`src/rtl/sched_pkg.sv`:
```
// Shared definitions for the round scheduler: FSM state encoding and default widths.
package sched_pkg;

    localparam int CNT_W_DEFAULT = 8;
    localparam int DIM_W_DEFAULT = 8;
    localparam int PERF_W        = 16;

    typedef enum logic [3:0] {
        IDLE    = 4'd0,
        CLEAR   = 4'd1,
        ADVANCE = 4'd2,
        PLACE   = 4'd3,
        BCAST   = 4'd4,
        BWAIT   = 4'd5,
        DRAIN   = 4'd6,
        NEXT    = 4'd7,
        FINISH  = 4'd8
    } state_t;

endpackage

```
`src/rtl/sat_counter.sv`:
```
// Up-counter with synchronous clear and enable that sticks at all-ones instead of wrapping.
module sat_counter #(
    parameter int W = 8
) (
    input  logic         clk,
    input  logic         rst,
    input  logic         clr,
    input  logic         en,
    output logic [W-1:0] count
);

    logic [W-1:0] count_reg;

    always_ff @(posedge clk or negedge rst) begin
        if (!rst) begin
            count_reg <= '0;
        end else if (clr) begin
            count_reg <= '0;
        end else if (en && (count_reg != {W{1'b1}})) begin
            count_reg <= count_reg + 1'b1;
        end
    end

    assign count = count_reg;

endmodule

```
`src/rtl/round_scheduler.sv`:
```
// Sequences positioner clear/advance, pixel broadcast and accumulator drain for every filter of a layer.
// Defining ROUND_SCHED_PERF_EN adds the perf_rounds / perf_stall counters.
module round_scheduler
    import sched_pkg::*;
#(
    parameter int CNT_W = CNT_W_DEFAULT,
    parameter int DIM_W = DIM_W_DEFAULT
) (
    input  logic             clk,
    input  logic             rst,
    input  logic             start,
    input  logic [DIM_W-1:0] cfg_image_dim,
    input  logic [1:0]       cfg_padding,
    input  logic [2:0]       cfg_stride,
    input  logic [CNT_W-1:0] cfg_num_filters,
    output logic [DIM_W-1:0] image_dim,
    output logic [1:0]       padding,
    output logic [2:0]       stride,
    output logic             pos_rst,
    output logic             advance,
    input  logic             pos_round,
    input  logic             pos_done,
    output logic             bcast_start,
    input  logic             bcast_done,
    output logic             drain_req,
    input  logic             drain_ack,
    output logic [CNT_W-1:0] filter_idx,
    output logic [CNT_W-1:0] round_idx,
    output logic             busy,
    output logic             all_done
`ifdef ROUND_SCHED_PERF_EN
    ,
    output logic [PERF_W-1:0] perf_rounds,
    output logic [PERF_W-1:0] perf_stall
`endif
);

    state_t           state_reg;
    state_t           state_next;
    logic [DIM_W-1:0] image_dim_reg;
    logic [1:0]       padding_reg;
    logic [2:0]       stride_reg;
    logic [CNT_W-1:0] num_filters_reg;
    logic [CNT_W-1:0] filter_idx_reg;
    logic             accept;
    logic             last_filter;
    logic             round_clr;
    logic             round_en;

    assign accept      = (state_reg == IDLE) && start;
    // One extra bit so filter_idx+1 cannot wrap when the count is all-ones.
    assign last_filter = (({1'b0, filter_idx_reg} + (CNT_W+1)'(1)) >= {1'b0, num_filters_reg});

    always_ff @(posedge clk or negedge rst) begin
        if (!rst) begin
            state_reg <= IDLE;
        end else begin
            state_reg <= state_next;
        end
    end

    always_comb begin
        state_next = state_reg;
        case (state_reg)
            IDLE:    if (start) state_next = CLEAR;
            CLEAR:   state_next = ADVANCE;
            ADVANCE: state_next = PLACE;
            PLACE:   if (pos_round) state_next = BCAST;
            // A done pulse coincident with the start pulse skips the wait state.
            BCAST:   state_next = bcast_done ? DRAIN : BWAIT;
            BWAIT:   if (bcast_done) state_next = DRAIN;
            DRAIN:   if (drain_ack) state_next = pos_done ? NEXT : ADVANCE;
            NEXT:    state_next = last_filter ? FINISH : CLEAR;
            FINISH:  state_next = IDLE;
            default: state_next = IDLE;
        endcase
    end

    always_ff @(posedge clk or negedge rst) begin
        if (!rst) begin
            image_dim_reg   <= '0;
            padding_reg     <= '0;
            stride_reg      <= '0;
            num_filters_reg <= '0;
        end else if (accept) begin
            image_dim_reg   <= cfg_image_dim;
            padding_reg     <= cfg_padding;
            stride_reg      <= cfg_stride;
            num_filters_reg <= (cfg_num_filters == '0) ? CNT_W'(1) : cfg_num_filters;
        end
    end

    always_ff @(posedge clk or negedge rst) begin
        if (!rst) begin
            filter_idx_reg <= '0;
        end else if (accept) begin
            filter_idx_reg <= '0;
        end else if ((state_reg == NEXT) && !last_filter) begin
            filter_idx_reg <= filter_idx_reg + 1'b1;
        end
    end

    assign round_clr = accept || ((state_reg == NEXT) && !last_filter);
    assign round_en  = (state_reg == DRAIN) && drain_ack && !pos_done;

    sat_counter #(
        .W(CNT_W)
    ) u_round_cnt (
        .clk  (clk),
        .rst  (rst),
        .clr  (round_clr),
        .en   (round_en),
        .count(round_idx)
    );

    assign image_dim   = image_dim_reg;
    assign padding     = padding_reg;
    assign stride      = stride_reg;
    assign filter_idx  = filter_idx_reg;
    assign pos_rst     = (state_reg == CLEAR);
    assign advance     = (state_reg == ADVANCE);
    assign bcast_start = (state_reg == BCAST);
    assign drain_req   = (state_reg == DRAIN);
    assign all_done    = (state_reg == FINISH);
    assign busy        = (state_reg != IDLE);

`ifdef ROUND_SCHED_PERF_EN
    logic [1:0]        perf_en;
    logic [PERF_W-1:0] perf_count [2];

    // Each ADVANCE begins a round; stall time is everything spent waiting on other blocks.
    assign perf_en[0] = (state_reg == ADVANCE);
    assign perf_en[1] = (state_reg == PLACE) || (state_reg == BWAIT) || (state_reg == DRAIN);

    generate
        for (genvar gi = 0; gi < 2; gi++) begin : g_perf
            sat_counter #(
                .W(PERF_W)
            ) u_perf_cnt (
                .clk  (clk),
                .rst  (rst),
                .clr  (accept),
                .en   (perf_en[gi]),
                .count(perf_count[gi])
            );
        end
    endgenerate

    assign perf_rounds = perf_count[0];
    assign perf_stall  = perf_count[1];
`endif

endmodule

```
`config.mk`:
```
export PLATFORM = asap7
export DESIGN_NAME = round_scheduler
export DESIGN_NICKNAME = d
export VERILOG_FILES = /design/src/rtl/sched_pkg.sv /design/src/rtl/sat_counter.sv /design/src/rtl/round_scheduler.sv
export SDC_FILE = /design/constraint.sdc
export NUM_CORES = 1
export LEC_CHECK = 0
export BUFFER_PORTS_ARGS = -buffer_cell BUFx4_ASAP7_75t_R
export CORE_MARGIN = 1
export CORE_UTILIZATION = 50
export CORNER = BC
export DETAILED_ROUTE_END_ITERATION = 10
export GPL_TIMING_DRIVEN = 1
export PLACE_DENSITY = 0.78
export SYNTH_ARGS = -nofsm -noshare
export SYNTH_HDL_FRONTEND = slang
export SYNTH_SLANG_ARGS = --single-unit
```
`constraint.sdc`:
```
# times in ps, capacitances in fF
create_clock -name clk -period 310 [get_ports clk]
set_input_delay 15.5 -clock clk [delete_from_list [all_inputs] [get_ports clk]]
set_output_delay 15.5 -clock clk [all_outputs]
set_load 0.5 [all_outputs]
```
==> results.tsv, run 1 <==
metric	value	unit
outcome	finished, final reports clean	
core	75.1	um2
seq_area_frac_synth	40.7	%
clk_pin_slew	27	ps
synth.most_common_cell	INVx1	
synth-xor-area-share	2.10	%
peakVddDrop	5.08	mV
port_buffers	62	
power_density	21400	nW/um2
fin_crit_sh	99.2	%
required	339	ps
r2r-start	filter_idx[3]	
clock_skew	3.44	ps
drtPass1Iterations	4	
yosysWarningCount	1	
tritoncts	built	
die_w	10.7	um
die_y	10.7	um
cts_root_buf	BUFx2	
grt_pass1_wl	1300	um
crit_arrival	337	ps
rsz0062_at_grt	true	
final_nets	442	
place_area	47.7	um2
vias	3078	
drc	0	
setup_violations	0	
synthSimpleGateAreaFrac	22.4	%
synth_cells	280	
grt_max_degree	24	
relSlewSlack	65.7	%
total_power	0.00108	W
post_drt_wl_per_cell	1.68	um
synth_comb_area_leader	compound AO/OA/AOI/OAI gates	
synth_cell_types	43	
grt_usage	8.93	%
io_pins	63	
synth-main-ff-cell	DFFASRHQNx1	
insertedDiodeCount	0	
fin_area	50.7	um2
hold_violations	0	
rows	32	
reg2reg_to	filter_idx[4]	
synth_top_area_share	40.7	%
clock_latency	39	ps
synth_compound_gate_area_share	23.9	%
syn_area	38.2	um2
avgSynthCellArea	0.136	um2
worstPathMaxFanout	8	
die_area	115	um2
yosys-top-cells-area	DFFASRHQNx1 41%, AO21x1 7.6%, INVx1 5.7%	
h-tree-depth	2	
grt_overflow	0	
ys_ff_latch	41	
reg2reg_slack	2	ps
clockBufferDepth	2	
ant_nets	0	
grt_pass1_vias	2816	
drt_iter0_markers	109	
fin_util	67.5	%
cp-end-kind	register	
routed_via_density	6.44	
cts_made_buffers	5	
num-fill-cells	386	
drt_wl_total	801	um
async_flop_share	100	%
gp_congestion	0.558	
area_growth	32.6	%
drv_slew	0	
drive_gt1_share	39.9	%
worst_slew_pin_slew	110	ps
hpwlAfterDp	582	um
tns	0	ps
max-cap-violations	0	
synth_top_cell_by_area	DFFASRHQNx1	
netlist_top_cells_count	50 x INVx1, 41 x DFFASRHQNx1, 33 x AO21x1	
hold_class	input pin to asynchronous set/reset pin	
fmax	3.25	GHz
clock_sinks	41	
period_minus_slack	308	ps
crit_type	register to register	
p_leak	27.2	nW
r2r_cells	11	
critPathLaunchType	register	
initial_core_util	50.9	%
synth_adder_area_share	0.534	%
power breakdown:
group | leakage (nW) | total [W] | switching, W | internal, W
registers | 4.47 | 0.000316 | 0.0000472 | 0.000269
clock network | 0.750 | 0.000137 | 0.0000644 | 0.0000726
logic | 21.9 | 0.000631 | 0.000296 | 0.000335
total | 27.2 | 0.00108 | 0.000408 | 0.000676
cell families (layout without fill, tap and decap cells):
logic type,count (synthesis),after routing
AO/OA/AOI/OAI,75,75
XOR/XNOR,5,5
adder cells (fa/ha/maj),1,1
buffers and inverters,67,161
flip-flops,41,41
other,1,41
AND/OR/NAND/NOR,90,90
per-stage QoR:
step | setup WS (ps) | hold slack (ps) | cells
2_1_floorplan | -24.3 | -1.40 | 320
3_3_place_gp | 12.3 | 31.4 | 443
3_5_place_dp | 7.59 | 31.3 | 443
4_1_cts | 1.53 | 0.358 | 472
5_1_grt | -1.81 | 1.70 | 478
6_report | 2.40 | 3.02 | 478
worst max-delay path by stage:
stage | startpoint | end | slack [ps] | cells after the start
after global placement | filter_idx[4] | filter_idx[2] | 12 | 11
after floorplan | filter_idx[0] | u_round_cnt.count[4] | -24 | 14
after detailed placement | filter_idx[0] | filter_idx[4] | 8 | 11
after CTS | filter_idx[0] | filter_idx[4] | 2 | 11
final | filter_idx[3] | filter_idx[4] | 2 | 11
after global routing | filter_idx[0] | u_round_cnt.count[2] | -2 | 10
metal layers:
layer,wire (um),part of all wire (%),vias up,GRT usage (%)
M1,-,-,1185,-
M2,273,34,1644,19.6
M6,0,0,0,0
M3,394,49,211,17.9
M7,0,0,-,0
M5,31,3.9,0,2.50
M4,102,13,38,3.80
repair_timing:
action,in CTS,in global routing
hold buffers,21,2
gates resized for setup,0,0
endpoints found under the hold margin,59,2
endpoints found under the setup margin,0,8
setup buffers,0,4
final cells by class:
| type | count | area, um2 | share of cell area, % |
|---|---|---|---|
| Inverter | 50 | 2.20 | 4.34 |
| Clock buffer | 8 | 0.948 | 1.87 |
| Timing Repair Buffer | 103 | 9.64 | 19.0 |
| Tap cell | 64 | 1.87 | 3.68 |
| Multi-Input combinational cell | 171 | 18.7 | 36.9 |
| Sequential cell | 41 | 15.5 | 30.7 |
| Tie cell | 41 | 1.79 | 3.54 |
worst max-delay path: stages (launching register included):
cell	delay [ps]
DFFASRHQNx1	46
OR5x1	37
OR3x2	29
INVx2	9
FAx1	37
AO31x2	25
AOI221x1	15
NAND3x1	17
OA33x2	27
BUFx6f	17
AO31x2	16
OA211x2	19
cells in the final DEF, fill, tap and decap left out, types with 9 or more instances in the layout:
master       count
NAND2x1         10
BUFx2           28
AO21x1          33
TIEHIx1         41
DFFASRHQNx1     41
NOR2x1           9
OR3x1           12
BUFx3           17
BUFx4           62
AND3x1          24
INVx1           49
Power figures use the tool's default switching activity.
==> run 2, diff against run 1 <==
--- a/config.mk
+++ b/config.mk
@@ -12,6 +12,7 @@
 export DETAILED_ROUTE_END_ITERATION = 10
 export GPL_TIMING_DRIVEN = 1
 export PLACE_DENSITY = 0.78
+export SETUP_SLACK_MARGIN = 5.0
 export SYNTH_ARGS = -nofsm -noshare
 export SYNTH_HDL_FRONTEND = slang
 export SYNTH_SLANG_ARGS = --single-unit
==> run 2 against run 1 <==
Net effect:
- global-route usage hardly changed
- sequential share of layout area unchanged
- routed wire length down 0.37%
- largest cell class unchanged
==> results.tsv, run 2 (synthesized netlist as in run 1, its figures left out) <==
metric	value	unit	change
outcome	finished, final reports clean		unchanged
die_w	10.7	um	unchanged
r2r_cells	11		unchanged
rows	32		unchanged
cts_resized	0		unchanged
initial_core_util	50.9	%	unchanged
fin_area	50.7	um2	unchanged
critPathLaunchType	register		unchanged
place_area	47.7	um2	unchanged
drt_iter0_markers	88		was 109
clockBufferDepth	2		unchanged
clock_skew	3.94	ps	was 3.44 ps
period_minus_slack	308	ps	about the same
die_area	115	um2	unchanged
final_nets	442		unchanged
drt_wl_total	798	um	was 801 um
ant_nets	0		unchanged
reg2reg_slack	2	ps	about the same
rsz0062_at_grt	true		unchanged
wl_m2	273	um	unchanged
setup_violations	0		unchanged
grt_overflow	0		unchanged
io_pins	63		unchanged
fmax	3.25	GHz	about the same
cp-endpoint	filter_idx[4]		unchanged
final_common_cell	BUFx4		unchanged
gp_congestion	0.558		unchanged
grt_usage	8.95	%	was 8.93%
grt_max_degree	24		unchanged
clk_pin_slew	26	ps	was 27 ps
h-tree-depth	2		unchanged
grt_pass1_wl	1310	um	was 1300 um
drive_gt1_share	39.9	%	unchanged
cp-end-kind	register		unchanged
insertedDiodeCount	0		unchanged
hold_class	input pin to asynchronous set/reset pin		unchanged
crit_start	filter_idx[4]		was filter_idx[3]
hold_violations	0		unchanged
r2r-start	filter_idx[4]		was filter_idx[3]
drc	0		unchanged
cts_made_buffers	5		unchanged
port_buffers	62		unchanged
drv_slew	0		unchanged
wl_m4	100	um	was 102 um
fin_cells	478		unchanged
reg2reg_to	filter_idx[4]		unchanged
finalWorstSetupSlack	2.20	ps	was 2.40 ps
cts_root_buf	BUFx2		unchanged
grt_pass1_vias	2829		was 2816
power_density	21400	nW/um2	about the same
num-fill-cells	381		was 386
tritoncts	built		unchanged
clock_sinks	41		unchanged
pre_cts_ws	7.59	ps	unchanged
area_growth	32.6	%	unchanged
drtPass1Iterations	6		was 4
post_drt_wl_per_cell	1.67	um	was 1.68 um
routed_via_density	6.37		was 6.44
route.m3.wl	394	um	unchanged
worstPathMaxFanout	8		unchanged
required	339	ps	about the same
die_y	10.7	um	unchanged
peakVddDrop	5.09	mV	was 5.08 mV
clock_latency	40	ps	was 39 ps
crit_arrival	337	ps	about the same
worst_slew_pin_slew	108	ps	was 110 ps
most-common-layout-cells	62 x BUFx4, 49 x INVx1, 41 x DFFASRHQNx1, 41 x TIEHIx1, 33 x AO21x1		unchanged
core	75.1	um2	unchanged
fin_crit_sh	99.3	%	was 99.2%
vias	3043		was 3078
total_power	0.00108	W	about the same
hpwlAfterDp	582	um	unchanged
p_leak	27.2	nW	about the same
dpl.cell_count	443		unchanged
fin_util	67.5	%	unchanged
crit_type	register to register		unchanged
max-cap-violations	0		unchanged
relSlewSlack	66.2	%	was 65.7%
-- run 2: cell counts in the layout (fill, tap and decap cells not counted) --
Identical to the previous run, type by type.
-- run 2: metal layers --
layer / global-route usage [%] / up-vias / share of wire, %
M7: 0 / - / 0
M6: 0 / 0 / 0
M5: 2.50 / 0 / 3.8
M4: 3.80 / 34 / 13
M3: 18.0 / 206 / 49
M2: 19.6 / 1619 / 34
M1: - / 1184 / -
-- run 2: layout make-up --
class	count	area, um2	share of cell area, %
multi-input combinational	171	18.7	36.9
inverter	50	2.20	4.34
clock buffer	8	0.948	1.87
sequential	41	15.5	30.7
tap	64	1.87	3.68
tie	41	1.79	3.54
timing repair buffer	103	9.64	19.0
-- run 2: worst min-delay path by stage --
| stage | endpoint | start | slack [ps] | cells past startpoint |
|---|---|---|---|---|
| finish | state_reg[1] | rst | 1 | 3 |
| global route | state_reg[1] | rst | 2 | 3 |
| CTS | num_filters_reg[4] | cfg_num_filters[4] | 0.4 | 3 |
| detailed placement | filter_idx[1] | rst | 31 | 1 |
| global placement | filter_idx[1] | rst | 31 | 1 |
| floorplan | filter_idx[0] | rst | -1 | 0 |
-- run 2: where the power goes --
part | switching, W | leakage [nW] | internal, W
clock | 0.0000650 | 0.750 | 0.0000726
combinational | 0.000296 | 21.9 | 0.000335
sequential | 0.0000470 | 4.47 | 0.000269
total | 0.000408 | 27.2 | 0.000676
-- run 2: worst max-delay path, stage by stage (launching register included) --
cell and delay [ps]:
DFFASRHQNx1 46, OR5x1 38, OR3x2 28, INVx2 8, FAx1 37, AO31x2 26, AOI221x1 14, NAND3x1 19
OA33x2 27, BUFx6f 17, AO31x2 16, OA211x2 19
-- run 2: repair_timing --
item                       4_1_cts  5_1_grt
gates cloned                     0        0
setup endpoints to repair        7       14
pin swaps                        3        4
hold endpoints to repair        59        2
hold buffers                    21        2
setup buffers                    2        2
-- run 2: per-stage QoR --
stage | TNS (ps) | hold WS (ps)
global placement | 0 | 31.4
finish | 0 | 1.36
CTS | 0 | 0.358
floorplan | -265 | -1.40
global route | -18.0 | 1.86
detailed placement | 0 | 31.3
==> run 3, diff against run 2 <==
--- a/config.mk
+++ b/config.mk
@@ -7,11 +7,11 @@
 export LEC_CHECK = 0
 export BUFFER_PORTS_ARGS = -buffer_cell BUFx4_ASAP7_75t_R
 export CORE_MARGIN = 1
-export CORE_UTILIZATION = 50
+export CORE_UTILIZATION = 55
 export CORNER = BC
 export DETAILED_ROUTE_END_ITERATION = 10
 export GPL_TIMING_DRIVEN = 1
-export PLACE_DENSITY = 0.78
+export PLACE_DENSITY = 0.81
 export SETUP_SLACK_MARGIN = 5.0
 export SYNTH_ARGS = -nofsm -noshare
 export SYNTH_HDL_FRONTEND = slang
==> constraint.sdc (replaced) <==
# times in ps, capacitances in fF
create_clock -name clk -period 380 [get_ports clk]
set_input_delay 19 -clock clk [delete_from_list [all_inputs] [get_ports clk]]
set_output_delay 19 -clock clk [all_outputs]
set_load 0.5 [all_outputs]
==> run 3 against run 2 <==
Net effect:
- register-to-register slack better by 24 ps
- first-iteration DRC count down 36%
- sequential cell count unchanged
- non-clock buffer count shrank 30
- sequential power down 13%
- sequential share of layout area increased by 1.6 points
- worst hold slack improved by 1.2 ps
- via count fell by 3.1%
- setup slack improved by 24 ps
- largest cell class unchanged
- clock skew fell by 0.12 ps
- critical endpoint is now u_round_cnt.count[4]
- largest power group unchanged
==> results.tsv, run 3 (synthesized netlist as in run 1, its figures left out) <==
metric	value	unit	change
outcome	finished, final reports clean		unchanged
post_drt_wl_per_cell	1.71	um	was 1.67 um
crit_type	register to register		unchanged
clockBufferDepth	2		unchanged
clk_pin_slew	27	ps	was 26 ps
hpwlAfterDp	566	um	was 582 um
required	406	ps	was 339 ps
fin_crit_sh	93.1	%	was 99.3%
ant_nets	0		unchanged
num-fill-cells	362		was 381
worst_path_max_delay_cell	DFFASRHQNx1		unchanged
max-cap-violations	0		unchanged
die_w	10.3	um	was 10.7 um
wl_m2	272	um	was 273 um
clock_sinks	41		unchanged
grt_overflow	0		unchanged
drv_slew	0		unchanged
grt_pass1_vias	2798		was 2829
crit_arrival	380	ps	was 337 ps
relSlewSlack	43.4	%	was 66.2%
routed_via_density	6.64		was 6.37
hold_violations	0		unchanged
worstPathMaxFanout	16		was 8
fin_util	71.9	%	was 67.5%
critPathLaunchType	register		unchanged
drt_wl_total	758	um	was 798 um
grt_max_degree	42		was 24
setup_violations	0		unchanged
wl_m4	74	um	was 100 um
drtPass1Iterations	4		was 6
rows	30		was 32
drt_iter0_markers	56		was 88
route.m3.wl	373	um	was 394 um
initial_core_util	57.1	%	was 50.9%
die_area	107	um2	was 115 um2
drc	0		unchanged
grt_pass1_wl	1250	um	was 1310 um
insertedDiodeCount	0		unchanged
die_y	10.3	um	was 10.7 um
final_common_cell	BUFx4		unchanged
peakVddDrop	3.44	mV	was 5.09 mV
h-tree-depth	2		unchanged
vias	2949		was 3043
tns	0	ps	unchanged
drive_gt1_share	34.9	%	was 39.9%
area_growth	25.9	%	was 32.6%
cpPeakStageDelay	59	ps	was 46 ps
port_buffers	62		unchanged
clock_latency	40	ps	about the same
io_pins	63		unchanged
p_leak	24.6	nW	was 27.2 nW
fmax	2.83	GHz	was 3.25 GHz
tritoncts	built		unchanged
core	66.9	um2	was 75.1 um2
power_density	17900	nW/um2	was 21400 nW/um2
most-common-layout-cells	62 x BUFx4, 50 x INVx1, 41 x DFFASRHQNx1, 41 x TIEHIx1, 33 x AO21x1		was 62 x BUFx4, 49 x INVx1, 41 x DFFASRHQNx1, 41 x TIEHIx1, 33 x AO21x1
worst_slew_pin_slew	181	ps	was 108 ps
cp-end-kind	register		unchanged
crit_chain	OR5x1 > OR3x2 > INVx1 > FAx1 > AO31x2 > AOI221x1 > NAND3x1 > OA33x2 > NAND2x2 > AND4x2		was OR5x1 > OR3x2 > INVx2 > FAx1 > AO31x2 > AOI221x1 > NAND3x1 > OA33x2 > BUFx6f > AO31x2 > OA211x2
cts_root_buf	BUFx2		unchanged
clock_skew	3.82	ps	was 3.94 ps
grt_usage	8.84	%	was 8.95%
rsz0062_at_grt	false		was true
hold_class	input pin to register		was input pin to asynchronous set/reset pin
gp_congestion	0.574		was 0.558
postCtsSetupBuffers	0		was 2
cts_made_buffers	5		unchanged
period_minus_slack	354	ps	was 308 ps
final_nets	412		was 442
-- run 3: cell count changes in the layout (fill, tap and decap cells not counted) --
cell    before  now
BUFx2       28   10
BUFx3       17    6
BUFx6f       1    0
INVx1       49   50
INVx2        1    0
-- run 3: cell type report --
class / instances / area (um2) / area share, %
clock buffers: 8 / 0.948 / 1.97
inverters: 50 / 2.19 / 4.54
multi-input cells: 171 / 18.7 / 38.8
flip-flops and latches: 41 / 15.5 / 32.3
well taps: 60 / 1.75 / 3.64
tie cells: 41 / 1.79 / 3.73
repair buffers: 73 / 7.22 / 15.0
-- run 3: metal layers --
layer / global-route usage (%) / share of wire [%]
M6: 0 / 0
M3: 17.4 / 49
M5: 3.66 / 4.9
M4: 3.18 / 9.8
M7: 0 / 0
M2: 19.0 / 36
-- run 3: what timing repair did --
action                    4_1_cts  5_1_grt
hold buffers                    5        0
hold endpoints to repair       43        0
gates resized for setup         0        0
-- run 3: critical path: cells and delay by family, from the launching register on --
kind,cells,cell delay [ps]
AO/OA/AOI/OAI,3,78
flip-flops,1,59
buffers and inverters,1,14
AND/OR/NAND/NOR,5,147
adder cells (fa/ha/maj),1,36
-- run 3: where the power goes --
part | internal (W) | switching [W] | leakage [nW]
combinational | 0.000254 | 0.000220 | 19.4
clock | 0.0000592 | 0.0000523 | 0.750
sequential | 0.000219 | 0.0000563 | 4.47
-- run 3: final timing paths --
| check | end | from | cells past startpoint | slack [ps] |
|---|---|---|---|---|
| hold reg to reg | num_filters_reg[0] | num_filters_reg[0] | 1 | 40 |
| min in group asynchronous | image_dim[1] | rst | 3 | 7 |
| setup / recovery | u_round_cnt.count[4] | filter_idx[4] | 10 | 26 |
| setup reg to reg | u_round_cnt.count[4] | filter_idx[4] | 10 | 26 |
| max in group asynchronous | stride[2] | rst | 4 | 329 |
| hold / removal | image_dim[0] | cfg_image_dim[0] | 3 | 3 |
-- run 3: through the flow --
step                cell area (um2)  hold slack [ps]  total power, W  cells  setup WS, ps
detailed placement             46.8             33.9        0.000752    431          36.5
global placement               46.8             34.0        0.000747    431          41.6
finish                         48.1             2.60        0.000861    444          26.1
floorplan                      40.0             2.10        0.000648    320          38.2
CTS                            48.1             2.04        0.000862    444          29.1
global route                   48.1            0.553        0.000891    444          17.3
